File: src/rtl/circle_scan_ctrl.sv
// Circling-animation sequencer for a multiplexed 7-seg display.
// Scans the digit anodes and tells the segment encoder where the circle is.
module circle_scan_ctrl #(
  parameter int NUM_DIGITS = 4,
  parameter int SCAN_DIV   = 50000,
  parameter int STEP_DIV   = 12500000,
  parameter int AN_ACT_LOW = 1,
  localparam int PW = $clog2(2*NUM_DIGITS)
) (
  input  logic                  clk,
  input  logic                  rst,
  input  logic                  run,
  input  logic                  cw,
  input  logic                  clear,
  output logic [NUM_DIGITS-1:0] an,
  output logic                  row,
  output logic                  en,
  output logic [PW-1:0]         pos,
  output logic                  step_tick
);

  localparam int SW = $clog2(SCAN_DIV);
  localparam int IW = $clog2(NUM_DIGITS);
  localparam int TW = $clog2(STEP_DIV);

  localparam logic [SW-1:0] SCAN_LAST = SW'(SCAN_DIV-1);
  localparam logic [IW-1:0] IDX_LAST  = IW'(NUM_DIGITS-1);
  localparam logic [TW-1:0] STEP_LAST = TW'(STEP_DIV-1);
  localparam logic [PW-1:0] POS_LAST  = PW'(2*NUM_DIGITS-1);
  localparam logic [PW-1:0] POS_HALF  = PW'(NUM_DIGITS);

  localparam logic [NUM_DIGITS-1:0] AN_OFF =
    (AN_ACT_LOW != 0) ? '1 : '0;
  localparam logic [NUM_DIGITS-1:0] AN_ONE =
    {{(NUM_DIGITS-1){1'b0}}, 1'b1};

  logic [SW-1:0]         scan_cnt_q, scan_cnt_d;
  logic [IW-1:0]         scan_idx_q, scan_idx_d;
  logic [TW-1:0]         step_cnt_q, step_cnt_d;
  logic [PW-1:0]         pos_q, pos_d;
  logic [NUM_DIGITS-1:0] an_q, an_d;
  logic                  row_q, row_d;
  logic                  en_q, en_d;
  logic                  tick_q, tick_d;

  logic          scan_wrap;
  logic          step_due;
  logic          step_fire;
  logic          circ_row;
  logic [PW-1:0] circ_digit;

  always_comb begin
    scan_wrap  = (scan_cnt_q == SCAN_LAST);
    scan_cnt_d = scan_wrap ? '0 : scan_cnt_q + 1'b1;
    scan_idx_d = scan_idx_q;
    if (scan_wrap) begin
      scan_idx_d = (scan_idx_q == IDX_LAST) ? '0
                                            : scan_idx_q + 1'b1;
    end

    step_due  = run && (step_cnt_q == STEP_LAST);
    step_fire = step_due && !clear;

    step_cnt_d = step_cnt_q;
    if (clear || step_due) begin
      step_cnt_d = '0;
    end else if (run) begin
      step_cnt_d = step_cnt_q + 1'b1;
    end

    pos_d = pos_q;
    if (clear) begin
      pos_d = '0;
    end else if (step_fire) begin
      if (cw) begin
        pos_d = (pos_q == POS_LAST) ? '0 : pos_q + 1'b1;
      end else begin
        pos_d = (pos_q == '0) ? POS_LAST : pos_q - 1'b1;
      end
    end

    // Top half of the loop walks right on row 1, bottom half walks back.
    circ_row   = (pos_q < POS_HALF);
    circ_digit = circ_row ? pos_q : POS_LAST - pos_q;

    an_d   = AN_OFF ^ (AN_ONE << scan_idx_q);
    en_d   = (PW'(scan_idx_q) == circ_digit);
    row_d  = circ_row;
    tick_d = step_fire;
  end

  always_ff @(posedge clk) begin
    if (rst) begin
      scan_cnt_q <= '0;
      scan_idx_q <= '0;
      step_cnt_q <= '0;
      pos_q      <= '0;
      an_q       <= AN_OFF;
      row_q      <= 1'b0;
      en_q       <= 1'b0;
      tick_q     <= 1'b0;
    end else begin
      scan_cnt_q <= scan_cnt_d;
      scan_idx_q <= scan_idx_d;
      step_cnt_q <= step_cnt_d;
      pos_q      <= pos_d;
      an_q       <= an_d;
      row_q      <= row_d;
      en_q       <= en_d;
      tick_q     <= tick_d;
    end
  end

  assign an        = an_q;
  assign row       = row_q;
  assign en        = en_q;
  assign pos       = pos_q;
  assign step_tick = tick_q;

endmodule

File: config.mk
export PLATFORM = ihp-sg13g2
export DESIGN_NAME = circle_scan_ctrl
export DESIGN_NICKNAME = d
export VERILOG_FILES = /design/src/rtl/circle_scan_ctrl.sv
export SDC_FILE = /design/constraint.sdc
export NUM_CORES = 1
export LEC_CHECK = 0
export BUFFER_PORTS_ARGS = -buffer_cell sg13g2_buf_1
export CORE_MARGIN = 20
export CORE_UTILIZATION = 64
export DETAILED_ROUTE_END_ITERATION = 7
export GPL_TIMING_DRIVEN = 0
export PLACE_DENSITY_LB_ADDON = 0.08
export SYNTH_ARGS = -nofsm -noshare
export SYNTH_HDL_FRONTEND = slang
export SYNTH_SLANG_ARGS = --single-unit
export TNS_END_PERCENT = 30
File: constraint.sdc
create_clock -name clk -period 3.05 [get_ports clk]
set_clock_uncertainty 0.15 [all_clocks]
set_input_delay 0.1525 -clock clk [delete_from_list [all_inputs] [get_ports clk]]
set_output_delay 0.1525 -clock clk [all_outputs]
set_load 0.005 [all_outputs]
==> reports/results.txt, run 1 <==
crit path max fanout: 8
vias per std cell: 5.30
Hold WC Path Type: in -> reg
Fillers: 278
VDD IR max: 3.72 mV
DRC: 0
Ports: 15
Critical Path RT: 3.01 ns
clock buffer depth: 2
Root Driver: buf_4
R2R depth: 7
Lkg Pwr: 112 nW
YS warnings: 1
CTS resizes: 0
Die Y: 124 microns
Worst-path clk slew: 0.05 ns
Rows: 21
Vias: 1738
design area: 5200 sq um
unrepaired setup endpoints after global routing: false
nature of the critical path endpoint: flop
final WL: 6.18 mm
initial antenna violation count: 0
Power Dens Cells: 231 nW/um^2
Setup TNS: 0 ns
r2r setup slk: 1.22 ns
PortBufs: 13
Slew Limit Fails: 0
synthesis-to-layout area growth: 15.0%
Slew @ Worst Pin: 0.360 ns
placer congestion estimate: 0.463
clk sinks: 52
CTS tree: done
Fmax: 547 MHz
relative slew slack: 0.856
worst skew pair latency: 0.23 ns
number of DRC markers in iteration 0: 72
router iterations before antenna repair: 4
CP Capture Point: step_cnt_q[23]
routed len/inst: 18.9 microns
vias in the first global route: 1686
FF-to-FF Start: step_cnt_q[1]
max-fanout violation count: 0
fraction of layout instances using a drive strength above 1: 0.0701
Placed Area: 5030 sq um
Final setup viols: 0
fin crit period: 1.83 ns
Total GRT Usage: 0.0574
Yosys reg bits: 52
largest net degree at the start of global routing: 9
Tap Cells: 0
DIE AREA: 15400 sq um
Routed Antenna Nets: 0
Unique masters post-synth: 29
syn avg cell area: 18.5 sq um
Die Span X: 124 microns
type of origin of the critical path: flop
Fin. Hold Viols: 0
TritonCTS Buffers: 9
H-tree depth: 3
Worst setup startpoint: step_cnt_q[1]
reg2reg end: step_cnt_q[23]
status: complete, no violations
MaxCap Viol Count: 0
Inserted Diodes: 0
post-synthesis sequential area ratio: 0.563
WS Path Type: reg -> reg
Post-DP HPWL: 4.63 mm
Post-Syn Area: 4520 sq um
GRT overflow: 0
Mapped Cells: 244
fin nets: 331
Initial Utilization: 0.682
core area: 6630 sq um
first-pass GRT wire length: 9.99 mm
Final Cycle Share: 0.599
Final Power: 0.00120 W
crit path DAT: 1.78 ns
## flip-flops by register name, summed over array words and instances, names as in the netlist
signal / cells
en: 1
step_tick: 1
row: 1
scan_cnt_q: 16
scan_idx_q: 2
step_cnt_q: 24
an: 4
pos: 3
## logic make-up after synthesis
kind of cell | count (synthesis) | synth area share
AND/OR/NAND/NOR | 125 | 0.246
flip-flops | 52 | 0.563
XOR/XNOR | 43 | 0.138
buffers and inverters | 14 | 0.0317
AO/OA/AOI/OAI | 9 | 0.0189
other | 1 | 0.00161
## metal layers
| metal | part of all wire | track usage | wire [microns] | up-vias |
|---|---|---|---|---|
| Metal1 | - | - | - | 965 |
| Metal3 | 0.35 | 0.0740 | 2180 | 20 |
| Metal2 | 0.63 | 0.168 | 3890 | 753 |
| Metal4 | 0.018 | 0 | 111 | 0 |
| Metal5 | 0 | 0 | 0 | - |
## critical path, stage by stage, from the launching register on
cell and delay, ns:
dfrbpq_1 0.24, nand4_1 0.23, nor4_2 0.38, buf_8 0.16, buf_1 0.18, nand4_1 0.17, xor2_1 0.14, nor2_2 0.06
## cell usage after synthesis
master / number / area [sq um]
dfrbpq_1: 52 / 2550
nor2_1: 44 / 319
xor2_1: 29 / 421
nand2_1: 21 / 152
xnor2_1: 14 / 203
nand3_1: 12 / 109
nand4_1: 12 / 131
a21oi_1: 6 / 54.4
and4_1: 5 / 72.6
buf_2: 5 / 45.4
nor3_1: 5 / 45.4
and2_1: 4 / 36.3
inv_1: 4 / 21.8
nor2b_1: 4 / 36.3
or3_1: 4 / 50.8
nor2_2: 3 / 32.7
nor4_1: 3 / 32.7
or2_1: 3 / 27.2
buf_1: 2 / 14.5
buf_8: 2 / 47.2
o21ai_1: 2 / 18.1
a21o_1: 1 / 12.7
and3_1: 1 / 12.7
buf_4: 1 / 14.5
nand2b_1: 1 / 9.07
nand2b_2: 1 / 14.5
nor4_2: 1 / 21.8
or2_2: 1 / 10.9
tiehi: 1 / 7.26
## timing repair
action | CTS | global route
setup buffers | 0 | 0
endpoints found under the hold margin | 1 | 0
hold buffers | 1 | 0
## worst min path at each step
stage / end / slack (ns) / from / depth (start not counted)
2_1_floorplan: an[3] / 0.12 / scan_idx_q[1] / 1
6_report: step_cnt_q[0] / 0.03 / run / 3
5_1_grt: step_cnt_q[0] / 0.03 / run / 3
3_5_place_dp: an[3] / 0.14 / scan_idx_q[1] / 1
3_3_place_gp: an[2] / 0.14 / scan_idx_q[1] / 1
4_1_cts: step_cnt_q[0] / 0.02 / run / 3
## cell type report
class | instances | area (sq um) | share of cell area
Inverter | 4 | 21.8 | 0.00419
Clock buffer | 9 | 131 | 0.0251
Tie cell | 52 | 377 | 0.0726
Clock inverter | 4 | 21.8 | 0.00419
Sequential cell | 52 | 2550 | 0.490
Timing Repair Buffer | 20 | 154 | 0.0297
Multi-Input combinational cell | 177 | 1820 | 0.351
Buffer | 10 | 122 | 0.0234
## cell usage in the layout, fill, tap and decap left out
cell and n:
nand4_1 12, nor3_1 5, nor2_2 3, and2_1 4
nor2_1 44, buf_4 10, or2_2 1, dfrbpq_1 52
or3_1 4, nor2b_1 4, and3_1 1, nand2_1 21
nor4_1 3, and4_1 5, tiehi 52, or2_1 3
nand2b_2 1, a21oi_1 6, xnor2_1 14, buf_1 21
nand2b_1 1, buf_2 5, dlygate4sd3_1 1, o21ai_1 2
buf_8 2, xor2_1 29, nor4_2 1, nand3_1 12
a21o_1 1, inv_1 8
## power by group
group,switching [W],internal [W]
registers,0.00000316,0.000918
logic,0.0000187,0.00000852
clock network,0.000142,0.000113
total,0.000164,0.00104
## through the flow
step	hold WS, ns	std cells	util	setup slack, ns
floorplan	0.122	295	-	1.71
global placement	0.141	308	0.752	1.44
detailed placement	0.141	314	0.759	1.21
CTS	0.0179	328	0.784	1.22
global route	0.0278	328	0.784	1.10
finish	0.0338	328	0.784	1.22
Power figures use the tool's default switching activity.
==> run 2: changes to the inputs <==
--- a/config.mk
+++ b/config.mk
@@ -7,7 +7,7 @@
 export LEC_CHECK = 0
 export BUFFER_PORTS_ARGS = -buffer_cell sg13g2_buf_1
 export CORE_MARGIN = 20
-export CORE_UTILIZATION = 64
+export CORE_UTILIZATION = 59
 export DETAILED_ROUTE_END_ITERATION = 7
 export GPL_TIMING_DRIVEN = 0
 export PLACE_DENSITY_LB_ADDON = 0.08
==> constraint.sdc (replaced) <==
create_clock -name clk -period 1.78 [get_ports clk]
set_clock_uncertainty 0.15 [all_clocks]
set_input_delay 0.089 -clock clk [delete_from_list [all_inputs] [get_ports clk]]
set_output_delay 0.089 -clock clk [all_outputs]
set_load 0.005 [all_outputs]
==> reports/results.txt, run 2 (synthesis results as in run 1) <==
Reg area: 2550 sq um (unchanged)
first-pass GRT wire length: 9.91 mm (-0.79%)
MaxCap Viol Count: 0 (unchanged)
Metal4 WL: 59 microns (-47%)
Fin. Hold Viols: 0 (unchanged)
hold path depth: 4 (+1)
Ports: 15 (unchanged)
Tap Cells: 0 (unchanged)
Slew Limit Fails: 0 (unchanged)
fin crit period: 1.65 ns
clock buffer depth: 2 (unchanged)
Worst-path clk slew: 0.05 ns (about the same)
DRC: 0 (unchanged)
largest net degree at the start of global routing: 9 (unchanged)
Critical Path RT: 1.75 ns (-1.26 ns)
crit path DAT: 1.62 ns (-0.16 ns)
HP Start: clear
Slew @ Worst Pin: 0.290 ns (-0.0700 ns)
crit path max fanout: 8 (unchanged)
PortBufs: 13 (unchanged)
WS Path Type: in -> reg
commonest cells after routing, fill and taps aside: dfrbpq_1 (52), tiehi (52), nor2_1 (44), xor2_1 (29), nand2_1 (21)
Metal3 WL post-DR: 2.18 mm (+0.18%)
reg2reg end: step_cnt_q[0]
type of origin of the critical path: input port
DIE AREA: 16300 sq um (+5.7%)
Multi-input gate area: 1830 sq um (about the same)
GRT overflow: 0 (unchanged)
initial antenna violation count: 0 (unchanged)
VDD IR max: 3.62 mV (-2.7%)
unrepaired setup endpoints after global routing: false
TritonCTS Buffers: 9 (unchanged)
number of DRC markers in iteration 0: 33 (-54%)
router iterations before antenna repair: 4 (unchanged)
design area: 5230 sq um (+0.66%)
FF-to-FF Start: step_cnt_q[11]
R2R depth: 10 (+3)
Final setup viols: 0 (unchanged)
Vias: 1701 (-2.1%)
r2r setup slk: 0.15 ns (-1.07 ns)
status: complete, no violations
Biggest register: step_cnt_q
Fillers: 356 (+28%)
Post-Layout Cell Count: 330 (+0.61%)
CTS tree: done
routed len/inst: 18.0 microns (-4.4%)
worst skew pair latency: 0.23 ns (about the same)
Lkg Pwr: 146 nW (+30%)
vias in the first global route: 1728 (+2.5%)
Inserted Diodes: 0 (unchanged)
Root Driver: buf_4
Total GRT Usage: 0.0547 (-0.00273)
Final Cycle Share: 0.928
fin nets: 333 (+0.60%)
Rows: 22 (+4.8%)
max FFs per register: 24 (unchanged)
Post-DP HPWL: 4.45 mm (-3.9%)
nature of the critical path endpoint: flop
Placed Area: 5030 sq um (unchanged)
fraction of layout instances using a drive strength above 1: 0.0879 (+0.0178)
Initial Utilization: 0.622 (-0.0596)
wl on Metal2: 3.71 mm (-4.9%)
Routed Antenna Nets: 0 (unchanged)
synthesis-to-layout area growth: 15.7%
vias per std cell: 5.15 (-2.7%)
placed cell count: 314 (unchanged)
final WL: 5.94 mm (-3.9%)
core area: 7260 sq um (+9.6%)
Setup WS pre-CTS: -0.0295 ns (-1.24 ns)
Final Util: 0.720 (-0.0638)
Power Dens Cells: 394 nW/um^2 (+70%)
clk sinks: 52 (unchanged)
Fmax: 605 MHz
max-fanout violation count: 0 (unchanged)
Die Span X: 128 microns (+2.8%)
placer congestion estimate: 0.466 (+0.69%)
relative slew slack: 0.884 (+0.0279)
H-tree depth: 3 (unchanged)
Fin Hold WS: 0.0479 ns (+0.0140 ns)
Final WS setup: 0.128 ns (-1.10 ns)
Hold Crit Endpoint: pos[2]
Hold WC Path Type: in -> reg
Die Y: 128 microns (+2.8%)
## run 2: routing by layer
metal / part of all wire / up-vias / GRT usage
Metal1: - / 964 / -
Metal2: 0.62 / 725 / 0.155
Metal3: 0.37 / 12 / 0.0740
Metal4: 0.0099 / 0 / 0
Metal5: 0 / - / 0
## run 2: report_power, final
| group | internal, W | switching (W) | total (W) |
|---|---|---|---|
| Clock | 0.000193 | 0.000244 | 0.000437 |
| Sequential | 0.00157 | 0.00000541 | 0.00158 |
| Combinational | 0.0000165 | 0.0000315 | 0.0000480 |
## run 2: worst max-delay path by stage
stage	from	to	slack, ns	cells after the start
6_report	run	step_cnt_q[0]	0.13	10
5_1_grt	step_cnt_q[11]	step_cnt_q[0]	0.02	10
4_1_cts	step_cnt_q[11]	step_cnt_q[6]	0.03	10
3_5_place_dp	step_cnt_q[1]	step_cnt_q[21]	-0.03	7
3_3_place_gp	step_cnt_q[1]	step_cnt_q[22]	0.20	6
2_1_floorplan	step_cnt_q[0]	step_cnt_q[21]	0.44	6
## run 2: layout make-up
type,instances,share of cell area
Buffer,10,0.0232
Clock buffer,9,0.0250
Clock inverter,4,0.00416
Inverter,4,0.00416
Multi-Input combinational cell,177,0.349
Sequential cell,52,0.487
Tie cell,52,0.0721
Timing Repair Buffer,22,0.0357
## run 2: what timing repair did
action                                 CTS  global route
gates cloned                             0             0
setup buffers                            1             0
resized for setup                        1             5
setup endpoints to repair                6            24
endpoints found under the hold margin    3             0
hold buffers                             2             0
pin swaps                                1             0
## run 2: stage by stage
stage,setup TNS [ns],power (W)
after detailed placement,-0.0832,0.00164
after global routing,0,0.00213
after floorplan,0,0.00163
after CTS,0,0.00208
final,0,0.00206
after global placement,0,0.00164
## run 2: worst max-delay path, stage by stage
cell,delay (ns)
dlygate4sd3_1,0.35
buf_1,0.12
nand4_1,0.23
or2_2,0.21
or3_1,0.15
buf_2,0.12
nand2b_2,0.06
buf_2,0.09
buf_2,0.13
nor2_1,0.06
